==> config.mk <==
export PLATFORM = ihp-sg13g2
export DESIGN_NAME = sequence_player
export DESIGN_NICKNAME = d
export VERILOG_FILES = /design/src/rtl/genius_pkg.sv /design/src/rtl/sequence_player_phase_timer.sv /design/src/rtl/sequence_player.sv
export SDC_FILE = /design/constraint.sdc
export NUM_CORES = 1
export LEC_CHECK = 0
export BUFFER_PORTS_ARGS = -buffer_cell sg13g2_buf_1
export CAP_MARGIN = 20
export CORE_MARGIN = 18
export CORE_UTILIZATION = 45
export DETAILED_ROUTE_END_ITERATION = 16
export PLACE_DENSITY = 0.62
export SYNTH_ARGS = -nofsm -noshare
export SYNTH_HDL_FRONTEND = slang
export SYNTH_HIERARCHICAL = 1
export SYNTH_SLANG_ARGS = --single-unit
==> constraint.sdc <==
create_clock -name CLOCK -period 4.2 [get_ports CLOCK]
set_input_delay 0.63 -clock CLOCK [delete_from_list [all_inputs] [get_ports CLOCK]]
set_output_delay 0.63 -clock CLOCK [all_outputs]
set_load 0.1 [all_outputs]
==> src/rtl/genius_pkg.sv <==
// Shared Genius game definitions: color width, player FSM states
// and the color-to-LED decode used by every game block.
package genius_pkg;

    localparam int COLOR_W = 2;

    typedef enum logic [2:0] {
        SP_IDLE = 3'd0,
        SP_ADDR = 3'd1,
        SP_WAIT = 3'd2,
        SP_SHOW = 3'd3,
        SP_GAP  = 3'd4,
        SP_DONE = 3'd5
    } sp_state_t;

    function automatic logic [3:0] color_onehot(
        input logic [COLOR_W-1:0] c
    );
        return 4'b0001 << c;
    endfunction

endpackage

==> src/rtl/sequence_player_phase_timer.sv <==
// phase_timer: down-counter for one display phase.
// Ports: CLOCK, reset (async, high), load + len start a phase of len
// cycles (len >= 1), clear cancels it, done is high on its last cycle.
module phase_timer (
    input  logic        CLOCK,
    input  logic        reset,
    input  logic        load,
    input  logic        clear,
    input  logic [31:0] len,
    output logic        done
);

    logic [31:0] cnt;
    logic        active;

    always_ff @(posedge CLOCK or posedge reset) begin
        if (reset) begin
            cnt    <= 32'd0;
            active <= 1'b0;
        end else if (clear) begin
            cnt    <= 32'd0;
            active <= 1'b0;
        end else if (load) begin
            cnt    <= len - 32'd1;
            active <= 1'b1;
        end else if (active) begin
            if (cnt == 32'd0)
                active <= 1'b0;
            else
                cnt <= cnt - 32'd1;
        end
    end

    assign done = active && (cnt == 32'd0);

endmodule

==> src/rtl/sequence_player.sv <==
// sequence_player: plays the stored color sequence on the LEDs during
// the FPGA turn. Ports: CLOCK, reset (async, high), en (play level),
// round_len, speed (durations >> speed), mem_data/mem_addr (1-cycle
// synchronous memory), leds (one-hot), busy, end_FPGA.
module sequence_player
    import genius_pkg::*;
#(
    parameter int SEQ_LEN = 16,
    parameter int ADDR_W  = 4,
    parameter int ON_CYC  = 50_000_000,
    parameter int OFF_CYC = 25_000_000
) (
    input  logic               CLOCK,
    input  logic               reset,
    input  logic               en,
    input  logic [ADDR_W:0]    round_len,
    input  logic [1:0]         speed,
    input  logic [COLOR_W-1:0] mem_data,
    output logic [ADDR_W-1:0]  mem_addr,
    output logic [3:0]         leds,
    output logic               busy,
    output logic               end_FPGA
);

    localparam logic [ADDR_W:0] MAX_LEN = (ADDR_W+1)'(SEQ_LEN);
    localparam logic [31:0]     ON_W    = 32'(ON_CYC);
    localparam logic [31:0]     OFF_W   = 32'(OFF_CYC);

    sp_state_t state, state_n;

    logic [ADDR_W:0]   len_q, len_n;
    logic [31:0]       on_q, on_n;
    logic [31:0]       off_q, off_n;
    logic [ADDR_W-1:0] index_q, index_n;
    logic [ADDR_W-1:0] addr_n;
    logic [3:0]        leds_n;

    logic [ADDR_W:0]   clip_len;
    logic [31:0]       on_shift, off_shift;
    logic              t_load, t_clear, t_done, abort;
    logic [31:0]       t_len;

    // Start-of-round values, sampled only on the IDLE -> ADDR edge.
    assign clip_len  = (round_len > MAX_LEN) ? MAX_LEN : round_len;
    assign on_shift  = ON_W >> speed;
    assign off_shift = OFF_W >> speed;

    phase_timer u_timer (
        .CLOCK (CLOCK),
        .reset (reset),
        .load  (t_load),
        .clear (t_clear),
        .len   (t_len),
        .done  (t_done)
    );

    always_comb begin
        state_n = state;
        len_n   = len_q;
        on_n    = on_q;
        off_n   = off_q;
        index_n = index_q;
        addr_n  = mem_addr;
        leds_n  = leds;
        t_load  = 1'b0;
        t_clear = 1'b0;
        t_len   = on_q;
        abort   = 1'b0;

        unique case (state)
            SP_IDLE: begin
                leds_n = 4'b0000;
                if (en) begin
                    len_n   = clip_len;
                    on_n    = (on_shift == 32'd0) ? 32'd1 : on_shift;
                    off_n   = (off_shift == 32'd0) ? 32'd1 : off_shift;
                    index_n = '0;
                    if (clip_len == '0) begin
                        state_n = SP_DONE;
                    end else begin
                        state_n = SP_ADDR;
                        addr_n  = '0;
                    end
                end
            end
            SP_ADDR: begin
                abort   = !en;
                state_n = SP_WAIT;
            end
            SP_WAIT: begin
                abort   = !en;
                state_n = SP_SHOW;
                leds_n  = color_onehot(mem_data);
                t_load  = 1'b1;
                t_len   = on_q;
            end
            SP_SHOW: begin
                abort = !en;
                if (t_done) begin
                    state_n = SP_GAP;
                    leds_n  = 4'b0000;
                    t_load  = 1'b1;
                    t_len   = off_q;
                end
            end
            SP_GAP: begin
                abort = !en;
                if (t_done) begin
                    if ({1'b0, index_q} == len_q - 1'b1) begin
                        state_n = SP_DONE;
                    end else begin
                        index_n = index_q + 1'b1;
                        addr_n  = index_q + 1'b1;
                        state_n = SP_ADDR;
                    end
                end
            end
            SP_DONE: begin
                leds_n = 4'b0000;
                if (!en)
                    state_n = SP_IDLE;
            end
            default: begin
                state_n = SP_IDLE;
                leds_n  = 4'b0000;
            end
        endcase

        // Losing en mid-play drops everything without signalling done.
        if (abort) begin
            state_n = SP_IDLE;
            leds_n  = 4'b0000;
            index_n = '0;
            addr_n  = mem_addr;
            t_load  = 1'b0;
            t_clear = 1'b1;
        end
    end

    always_ff @(posedge CLOCK or posedge reset) begin
        if (reset) begin
            state    <= SP_IDLE;
            len_q    <= '0;
            on_q     <= 32'd1;
            off_q    <= 32'd1;
            index_q  <= '0;
            mem_addr <= '0;
            leds     <= 4'b0000;
            busy     <= 1'b0;
            end_FPGA <= 1'b0;
        end else begin
            state    <= state_n;
            len_q    <= len_n;
            on_q     <= on_n;
            off_q    <= off_n;
            index_q  <= index_n;
            mem_addr <= addr_n;
            leds     <= leds_n;
            busy     <= (state_n != SP_IDLE) && (state_n != SP_DONE);
            end_FPGA <= (state_n == SP_DONE);
        end
    end

endmodule
==> metrics.cfg, run 1 <==
[run_status]
outcome = complete, but fails checks
violations = max-fanout violations

[floorplanning]
tap_cells = 0
core_area_sq_mm = 0.0187
chipHeight_um = 174
die_x_um = 174
io_pins = 22
initial_core_util_pct = 45.8
die_area_sq_mm = 0.0303
fp-row-count = 36

[sta]
finalCriticalPeriod_ns = 3.49
finalHoldViolCount = 0
skew_ns = 0.00436
slew_viol_final = 0
post-route-period-util_pct = 83.1
tns_ns = 0
tightest_slew_ns = 0.433
rsz0062_at_grt = false
setup_viol = 0
max_freq_ghz = 0.286
drv_fanout = 1
slew_headroom_pct = 82.7

[synth]
syn_area_sq_mm = 0.00858
syn_avg_cell_area_sq_um = 14.4
yosys_register_bits = 68
synthCells = 597
synth-main-ff-cell = dfrbpq_1
synth.distinct_cells = 36
ys_seq_area_share_pct = 38.8
yosysWarnings = 4

[global_routing]
grt_pass1_wl_um = 28000
antenna_found_initial = 0
grt_usage_pct = 7.86
first_global_vias = 4504
grt_max_degree = 17
overflow = 0

[route]
finalWirelength_um = 17200
drt_pre_antenna_iters = 5
drt_iter0_drc = 275
drt.antenna.violating_nets = 0
vias_per_cell = 6.75
vias = 4607
routedWlPerCell_um = 25.3
drc_errors = 0

[setup_path]
path_class = flip-flop to flip-flop
worstReg2RegStart = u_timer/cnt[0]$_DFFE_PP0P_
r2r_slack_ns = 0.71
r2r_cells = 17
critPathLaunchType = flip-flop
worstPathRequired_ns = 4.39
end_kind = flip-flop
critical_path_arrival_ns = 3.68
worstReg2RegEnd = u_timer/cnt[21]$_DFFE_PP0P_
cp_max_fo = 8

[clock_network]
cts_made_buffers = 17
cts_root_buffer = buf_4
cts_resized = 0
cts.htree.levels = 4
clock_latency_ns = 0.33
cts_max_path_buffers = 2
path_clk_slew_ns = 0.03
cts_hold_buf = 0
cts_setup_buffers = 0
cts_tree = built
cts.sinks = 68

[job]
drv_cap = 0

[cells_and_area]
drive_gt1_share_pct = 4.39
nets = 685
instances_no_fill = 683
fillers = 1106
diodes = 0
area_growth_pct = 8.97

[placed_design]
place_hpwl_um = 13200
port_buffers = 21
place_congestion = 0.488
dp.cells = 654

[hold_path]
min_delay_worst_endpoint = leds[2]$_DFFE_PP0P_
min_path_type = flip-flop to flip-flop
whs_path_depth = 2
worstHoldStart = leds[2]$_DFFE_PP0P_

[pwr]
power_density_mw_per_mm2 = 218
vdd_drop_max_mv = 3.16
power_leakage_uw = 0.626

-- cell type report --
cell class / count / area [sq um] / share of cell area (%)
Clock inverter: 12 / 65.3 / 0.699
Inverter: 32 / 176 / 1.88
Tie cell: 22 / 160 / 1.71
Sequential cell: 68 / 3330 / 35.6
Timing Repair Buffer: 72 / 523 / 5.59
Clock buffer: 17 / 392 / 4.19
Multi-Input combinational cell: 460 / 4700 / 50.3
-- cells in the mapped netlist (5+ instances only) --
cell / n / share of area [%]
xor2_1: 13 / 2.2
nand4_1: 10 / 1.3
a21oi_1: 45 / 4.8
nand2b_1: 17 / 1.8
buf_2: 8 / 0.85
nor4_2: 6 / 1.5
or4_1: 5 / 0.85
or2_1: 6 / 0.63
dfrbpq_1: 68 / 39
nor3_1: 37 / 3.9
a221oi_1: 9 / 1.5
nor4_1: 19 / 2.4
nand2_1: 47 / 4.0
nand3b_1: 6 / 0.89
nor2_1: 45 / 3.8
nand3_1: 24 / 2.5
inv_1: 31 / 2.0
xnor2_1: 21 / 3.6
nor2b_1: 10 / 1.1
or3_1: 5 / 0.74
o21ai_1: 59 / 6.2
and2_1: 16 / 1.7
buf_1: 21 / 1.8
mux2_1: 12 / 2.5
a21o_1: 21 / 3.1
a22oi_1: 14 / 1.8
-- routing by layer --
| metal | track usage [%] | wire (um) |
|---|---|---|
| Metal3 | 11.6 | 7290 |
| Metal4 | 0.357 | 1090 |
| Metal5 | 0 | 0 |
| Metal2 | 20.6 | 8870 |
-- how the worst max path moves through the flow --
stage	startpoint	to	slack, ns	cells past startpoint
after CTS	u_timer/cnt[6]$_DFFE_PP0P_	u_timer/cnt[21]$_DFFE_PP0P_	0.70	17
after detailed placement	u_timer/cnt[6]$_DFFE_PP0P_	u_timer/cnt[21]$_DFFE_PP0P_	0.73	17
after global routing	u_timer/cnt[8]$_DFFE_PP0P_	u_timer/cnt[21]$_DFFE_PP0P_	0.35	17
final	u_timer/cnt[0]$_DFFE_PP0P_	u_timer/cnt[21]$_DFFE_PP0P_	0.71	17
after global placement	u_timer/cnt[30]$_DFFE_PP0P_	u_timer/cnt[21]$_DFFE_PP0P_	0.86	17
after floorplan	u_timer/cnt[0]$_DFFE_PP0P_	u_timer/cnt[28]$_DFFE_PP0P_	1.41	17
-- metrics by stage --
| stage | hold WS [ns] | util [%] | total power [uW] | cell area, sq um | worst slack, ns |
|---|---|---|---|---|---|
| 6_report | 0.283 | 49.9 | 2030 | 9350 | 0.708 |
| 5_1_grt | 0.305 | 49.9 | 2140 | 9350 | 0.351 |
| 4_1_cts | 0.287 | 49.9 | 2040 | 9350 | 0.705 |
| 3_5_place_dp | 0.277 | 47.4 | 1540 | 8890 | 0.735 |
| 3_3_place_gp | 0.277 | 47.4 | 1530 | 8890 | 0.856 |
| 2_1_floorplan | 0.285 | - | 1430 | 8730 | 1.41 |
-- state kept, by name, summed over array words and instances (netlist names) --
register / cells
u_timer/cnt: 32
state: 3
u_timer/active: 1
leds: 4
on_q: 13
index_q: 4
busy: 1
mem_addr: 4
end_FPGA: 1
len_q: 5
-- cells by family after synthesis --
| family | count (synthesis) | synth area share [%] |
|---|---|---|
| other | 1 | 0.0846 |
| and+or+nand+nor | 265 | 28.9 |
| AOI/OAI and AO/OA | 149 | 17.6 |
| DFF | 68 | 38.8 |
| muxes | 12 | 2.54 |
| xor gates and xnor gates | 34 | 5.75 |
| buffers and inverters | 68 | 6.28 |
-- layout by cell type (no fill, tap or decap) --
master    count
a21o_1       21
a21oi_1      45
a21oi_2       1
a221oi_1      9
a22oi_1      14
and2_1       16
and3_1        4
and4_1        3
buf_1        72
buf_4         1
buf_8        16
dfrbpq_1     68
inv_1        43
inv_2         1
mux2_1       12
nand2_1      47
nand2b_1     17
nand3_1      24
nand3b_1      6
nand4_1      10
nor2_1       45
nor2_2        2
nor2b_1      10
nor3_1       37
nor4_1       19
nor4_2        6
o21ai_1      59
or2_1         6
or2_2         1
or3_1         5
or3_2         2
or4_1         5
tielo        22
xnor2_1      21
xor2_1       13
-- worst max-delay path: stages, from the launching register on --
cell and delay [ns]:
dfrbpq_1 0.21, or3_1 0.20, or4_1 0.23, or3_2 0.22, nor2_1 0.20, nand2_1 0.14
nor2_1 0.23, buf_1 0.21, buf_1 0.16, mux2_1 0.28, nor2_1 0.09, a21oi_1 0.13
or4_1 0.23, or4_1 0.23, buf_1 0.18, nor3_1 0.19, nor3_1 0.08, nor4_1 0.14
-- report_power, final --
| part | total (uW) | switching [uW] | internal, uW |
|---|---|---|---|
| registers | 1090 | 71.0 | 1020 |
| clock network | 493 | 197 | 296 |
| logic | 447 | 270 | 177 |
| total | 2030 | 538 | 1490 |
Power figures use the tool's default switching activity.
==> run 2, diff against run 1 <==
--- a/config.mk
+++ b/config.mk
@@ -10,7 +10,7 @@
 export CORE_MARGIN = 18
 export CORE_UTILIZATION = 45
 export DETAILED_ROUTE_END_ITERATION = 16
-export PLACE_DENSITY = 0.62
+export PLACE_DENSITY = 0.65
 export SYNTH_ARGS = -nofsm -noshare
 export SYNTH_HDL_FRONTEND = slang
 export SYNTH_HIERARCHICAL = 1
==> constraint.sdc (replaced) <==
create_clock -name CLOCK -period 2.86 [get_ports CLOCK]
set_input_delay 0.429 -clock CLOCK [delete_from_list [all_inputs] [get_ports CLOCK]]
set_output_delay 0.429 -clock CLOCK [all_outputs]
set_load 0.1 [all_outputs]
==> run 2 against run 1 <==
Against the previous run: sequential share of layout area is 1.6 points lower; sequential power grew 48%; largest cell class unchanged; utilization grew 2.4 points; the flow still finishes with violations (max-fanout violations); sequential cell count unchanged; worst hold slack worse by 0.0056 ns; clock power is 47% higher; first-iteration DRC count rose by 38%; final area is 4.9% higher; via count grew 1.9%; power up 51%; register-to-register slack worse by 0.56 ns.
==> metrics.cfg, run 2 (synthesis results as in run 1) <==
[run_status]
outcome = complete, but fails checks
violations = max-fanout violations

[cells_and_area]
top_regs = u_timer/cnt: 32 flops, on_q: 13 flops, len_q: 5 flops
instances_no_fill = 724  ; +6.0%
fillers = 1130  ; +2.2%
final_area_sq_mm = 0.00980  ; +4.9%
mostFrequentLayoutCells = buf_1 (103), dfrbpq_1 (67), o21ai_1 (59)
area_growth_pct = 14.3
seq_area_sq_mm = 0.00333  ; about the same
drive_gt1_share_pct = 7.46  ; +3.1 points
final_common_cell = buf_1
nets = 726  ; +6.0%
largest_reg_flops = 32  ; unchanged
multiInputGateArea_sq_mm = 0.00479  ; +1.9%
regMostFlops = u_timer/cnt
diodes = 0  ; unchanged

[clock_network]
path_clk_slew_ns = 0.03  ; about the same
cts_hold_buf = 0  ; unchanged
cts_root_buffer = buf_4
cts.sinks = 68  ; unchanged
cts.htree.levels = 4  ; unchanged
cts_max_path_buffers = 2  ; unchanged
clock_latency_ns = 0.34  ; about the same
cts_made_buffers = 17  ; unchanged
cts_tree = built

[setup_path]
cp_max_fo = 8  ; unchanged
r2r_cells = 17  ; unchanged
critPathLaunchType = flip-flop
worstReg2RegEnd = u_timer/cnt[24]$_DFFE_PP0P_
end_kind = flip-flop
path_class = flip-flop to flip-flop
crit_path_start = u_timer/cnt[1]$_DFFE_PP0P_
critical_path_arrival_ns = 2.92  ; -0.76 ns
worstPathRequired_ns = 3.07  ; -1.32 ns
worstReg2RegStart = u_timer/cnt[1]$_DFFE_PP0P_
r2r_slack_ns = 0.14  ; -0.56 ns

[floorplanning]
core_area_sq_mm = 0.0187  ; unchanged
initial_core_util_pct = 45.8  ; unchanged
tap_cells = 0  ; unchanged
io_pins = 22  ; unchanged
die_area_sq_mm = 0.0303  ; unchanged
chipHeight_um = 174  ; unchanged
fp-row-count = 36  ; unchanged
die_x_um = 174  ; unchanged

[route]
metal2_length_um = 9500  ; +7.1%
drt_pre_antenna_iters = 4  ; -1
drc_errors = 0  ; unchanged
wl_metal3_um = 7610  ; +4.4%
routedWlPerCell_um = 24.7  ; -2.2%
vias = 4694  ; +1.9%
dr_wl_metal4_um = 776  ; -29%
vias_per_cell = 6.48  ; -3.9%
drt.antenna.violating_nets = 0  ; unchanged
finalWirelength_um = 17900  ; +3.7%
drt_iter0_drc = 380  ; +38%

[global_routing]
first_global_vias = 4643  ; +3.1%
grt_pass1_wl_um = 28900  ; +3.0%
overflow = 0  ; unchanged
grt_max_degree = 17  ; unchanged
antenna_found_initial = 0  ; unchanged
grt_usage_pct = 8.07  ; +0.21 points

[hold_path]
worstHoldStart = round_len[2]
min_path_type = input pin to flip-flop
min_delay_worst_endpoint = len_q[2]$_DFFE_PP0P_
whs_path_depth = 3  ; +1

[placed_design]
dpl-instance-area_sq_mm = 0.00916  ; +3.0%
place_congestion = 0.498  ; +2.2%
dp.cells = 685  ; +4.7%
port_buffers = 21  ; unchanged
place_hpwl_um = 13600  ; +3.1%

[pwr]
vdd_drop_max_mv = 4.04  ; +28%
power_density_mw_per_mm2 = 314  ; +44%
power_leakage_uw = 0.593  ; -5.4%

[job]
drv_cap = 0  ; unchanged

[sta]
tightest_slew_ns = 0.437  ; +0.00317 ns
finalHoldViolCount = 0  ; unchanged
post-route-period-util_pct = 94.9  ; +12 points
setup_viol = 0  ; unchanged
max_freq_ghz = 0.368  ; +29%
slew_viol_final = 0  ; unchanged
finalCriticalPeriod_ns = 2.72  ; -0.777 ns
skew_ns = 0.00693  ; +0.00257 ns
slew_headroom_pct = 82.6  ; -0.13 points
tns_ns = 0  ; unchanged
drv_fanout = 1  ; unchanged

==> run 2: area by class of cell <==
| class | instances | area share, % |
|---|---|---|
| flip-flops and latches | 68 | 34.0 |
| tie cells | 22 | 1.63 |
| multi-input cells | 460 | 48.9 |
| clock buffers | 17 | 4.00 |
| repair buffers | 113 | 9.05 |
| inverters | 32 | 1.80 |
| clock inverters | 12 | 0.666 |
==> run 2: how the worst max path moves through the flow <==
stage	to	cells past startpoint
2_1_floorplan	u_timer/cnt[28]$_DFFE_PP0P_	17
3_3_place_gp	u_timer/cnt[22]$_DFFE_PP0P_	17
3_5_place_dp	u_timer/cnt[24]$_DFFE_PP0P_	17
4_1_cts	u_timer/cnt[24]$_DFFE_PP0P_	17
5_1_grt	u_timer/cnt[24]$_DFFE_PP0P_	17
6_report	u_timer/cnt[24]$_DFFE_PP0P_	17
==> run 2: repair_timing <==
item	CTS	global route
setup buffers	1	9
pin swaps	3	8
resized for setup	2	14
setup endpoints to repair	2	20
hold endpoints to repair	0	0
==> run 2: report_power, final <==
part	internal, uW	switching (uW)
Combinational	319	425
Clock	434	290
Sequential	1500	110
Total	2250	824
==> run 2: worst max-delay path, stage by stage (launching register included) <==
cell and delay [ns]:
dfrbpq_1 0.20, or3_1 0.19, or4_1 0.23, or3_2 0.21
nor2_2 0.08, nand2_1 0.09, nor2_2 0.08, buf_8 0.09
buf_2 0.09, mux2_1 0.17, nor2_1 0.10, a21oi_2 0.10
or4_1 0.26, or4_1 0.24, buf_4 0.13, nor4_2 0.14
xnor2_1 0.12, a21oi_1 0.08
==> run 2: metal layers <==
metal	share of wire, %	up-vias	track usage [%]
Metal4	4.3	0	0.0893
Metal3	43	138	11.9
Metal2	53	2165	21.5
Metal5	0	-	0
Metal1	-	2391	-
==> run 2: through the flow <==
stage | hold WS (ns) | total power (uW) | utilization [%] | setup slack [ns]
floorplan | 0.285 | 2100 | - | 0.0707
global placement | 0.276 | 2270 | 48.9 | 0.108
detailed placement | 0.284 | 2290 | 48.9 | 0.00444
CTS | 0.257 | 3030 | 51.4 | 0.000558
global route | 0.244 | 3240 | 52.3 | -0.00704
finish | 0.277 | 3080 | 52.3 | 0.145
==> run 3, diff against run 2 <==
--- a/config.mk
+++ b/config.mk
@@ -7,6 +7,7 @@
 export LEC_CHECK = 0
 export BUFFER_PORTS_ARGS = -buffer_cell sg13g2_buf_1
 export CAP_MARGIN = 20
+export CORE_ASPECT_RATIO = 1.2
 export CORE_MARGIN = 18
 export CORE_UTILIZATION = 45
 export DETAILED_ROUTE_END_ITERATION = 16
==> run 3 against run 2 <==
Against the previous run: the flow still finishes with violations (max-fanout violations); largest cell class unchanged; via count grew 1.6%; highest routed layer is now Metal5; final area rose by 3.6%; clock power rose by 69%.
==> metrics.cfg, run 3 (synthesis results as in run 1) <==
[route]
vias = 4769  ; +1.6%
drt_iter0_drc = 309  ; -19%
finalWirelength_um = 18400  ; +2.8%
drt.antenna.violating_nets = 0  ; unchanged
vias_per_cell = 6.58  ; +1.5%
routedWlPerCell_um = 25.4  ; +2.7%
drc_errors = 0  ; unchanged
drt_pre_antenna_iters = 5  ; +1

[floorplanning]
fp-row-count = 39  ; +8.3%
chipHeight_um = 187  ; +7.6%
core_area_sq_mm = 0.0185  ; -1.1%
io_pins = 22  ; unchanged
tap_cells = 0  ; unchanged
die_area_sq_mm = 0.0303  ; +0.13%
initial_core_util_pct = 46.3  ; +0.51 points
die_x_um = 162  ; -6.9%

[sta]
drv_fanout = 1  ; unchanged
tns_ns = 0  ; unchanged
post-route-period-util_pct = 95.3  ; +0.36 points
setup_viol = 0  ; unchanged
skew_ns = 0.00858  ; +0.00165 ns
finalCriticalPeriod_ns = 2.73  ; +0.0104 ns
tightest_slew_ns = 0.427  ; -0.00962 ns
max_freq_ghz = 0.367  ; -0.38%
rsz0062_at_grt = true
hold-worst-slack_ns = 0.279  ; +0.00166 ns
finalHoldViolCount = 0  ; unchanged
slew_headroom_pct = 83.0  ; +0.38 points
slew_viol_final = 0  ; unchanged

[global_routing]
grt_pass1_wl_um = 29100  ; +0.65%
antenna_found_initial = 0  ; unchanged
grt_usage_pct = 8.21  ; +0.14 points
overflow = 0  ; unchanged
first_global_vias = 4554  ; -1.9%
grt_max_degree = 17  ; unchanged

[cells_and_area]
largest_reg_flops = 32  ; unchanged
instances_no_fill = 725  ; +0.14%
area_growth_pct = 18.4
mostFrequentLayoutCells = buf_1 (102), dfrbpq_1 (68), o21ai_1 (59)
seq_area_sq_mm = 0.00333  ; about the same
postLayoutCoreUtil_pct = 54.8  ; +2.5 points
regMostFlops = u_timer/cnt
final_area_sq_mm = 0.0102  ; +3.6%
nets = 727  ; +0.14%
fillers = 1052  ; -6.9%
multiInputGateArea_sq_mm = 0.00479  ; about the same
drive_gt1_share_pct = 7.59  ; +0.13 points
diodes = 0  ; unchanged
top_regs = u_timer/cnt: 32 flops, on_q: 13 flops, len_q: 5 flops
final_common_cell = buf_1

[setup_path]
cp_max_fo = 8  ; unchanged
critical_path_arrival_ns = 2.90  ; -0.02 ns
worstPathRequired_ns = 3.03  ; -0.04 ns
path_class = flip-flop to flip-flop
critPathLaunchType = flip-flop
end_kind = flip-flop

[placed_design]
dpl-instance-area_sq_mm = 0.00917  ; about the same
place_congestion = 0.494  ; -0.88%
place_hpwl_um = 14100  ; +3.6%
port_buffers = 21  ; unchanged
dp.cells = 687  ; +0.29%

[clock_network]
cts_made_buffers = 17  ; unchanged
cts.sinks = 68  ; unchanged
clock_latency_ns = 0.30  ; -0.04 ns
cts_max_path_buffers = 2  ; unchanged
path_clk_slew_ns = 0.03  ; about the same
cts_root_buffer = buf_8
cts.htree.levels = 4  ; unchanged
cts_tree = built

[pwr]
swShare_pct = 25.4  ; -1.3 points
p_int_uw = 2650  ; +18%
power_leakage_uw = 0.576  ; -2.8%
power_switching_uw = 905  ; +9.8%
power_density_mw_per_mm2 = 350  ; +12%
vdd_drop_max_mv = 5.65  ; +40%
pwr-share-comb_pct = 20.7  ; -3.5 points
clkPwrFrac_pct = 34.2  ; +11 points
pwr-share-seq_pct = 45.1  ; -7.2 points

[run_status]
outcome = complete, but fails checks
violations = max-fanout violations

[job]
drv_cap = 0  ; unchanged

[hold_path]
min_path_type = flip-flop to flip-flop

## run 3: cell count changes in the layout (fill, tap and decap cells not counted), sizes merged
cell	previous run	this run
buf	130	131
## run 3: power groups by stage
stage | registers, uW | clock network [uW] | logic, uW
after CTS | 1600 | 1230 | 703
final | 1610 | 1220 | 738
after global placement | 1610 | 0 | 682
after detailed placement | 1610 | 0 | 696
after global routing | 1620 | 1270 | 817
after floorplan | 1590 | 0 | 509
## run 3: what timing repair did
| item | 4_1_cts | 5_1_grt |
|---|---|---|
| hold buffers | 0 | 0 |
| gates resized for setup | 2 | 16 |
| endpoints found under the setup margin | 3 | 21 |
| setup buffers | 0 | 9 |
| pin swaps | 1 | 11 |
## run 3: worst paths after layout
check | end | slack, ns | cells past startpoint | startpoint
hold / removal | leds[0]$_DFFE_PP0P_ | 0.28 | 2 | leds[0]$_DFFE_PP0P_
max in group asynchronous | on_q[10]$_DFFE_PP0P_ | 1.68 | 5 | reset
min in group asynchronous | u_timer/cnt[0]$_DFFE_PP0P_ | 0.46 | 2 | reset
setup reg to reg | u_timer/cnt[24]$_DFFE_PP0P_ | 0.13 | 15 | u_timer/cnt[1]$_DFFE_PP0P_
hold reg to reg | leds[0]$_DFFE_PP0P_ | 0.28 | 2 | leds[0]$_DFFE_PP0P_
setup / recovery | u_timer/cnt[24]$_DFFE_PP0P_ | 0.13 | 15 | u_timer/cnt[1]$_DFFE_PP0P_
## run 3: final cells by class
cell class	count	share of cell area (%)
clock inverter	12	0.643
multi-input combinational	460	47.1
clock buffer	17	7.38
timing repair buffer	114	8.75
sequential	68	32.8
tie	22	1.57
inverter	32	1.73
## run 3: per-stage QoR
step	power, uW	worst slack [ns]
floorplan	2100	0.0707
global route	3720	-0.0219
detailed placement	2310	0.000708
CTS	3540	0.0148
finish	3560	0.134
global placement	2290	0.0898
## run 3: critical path, cell delays in order (launching register included)
cell	delay [ns]
dfrbpq_1	0.19
or3_1	0.18
or4_1	0.23
or3_2	0.22
nor2_2	0.08
buf_1	0.14
nand2b_1	0.09
and3_2	0.20
buf_4	0.15
a21oi_1	0.11
or4_1	0.25
or4_1	0.26
buf_2	0.13
nor4_2	0.16
xnor2_1	0.12
a21oi_1	0.07
## run 3: routing by layer
layer	wire length, um	track usage, %	vias up
Metal4	1320	0.771	3
Metal2	9780	21.5	2166
Metal1	-	-	2394
Metal3	7290	11.7	206
Metal5	3	0	-
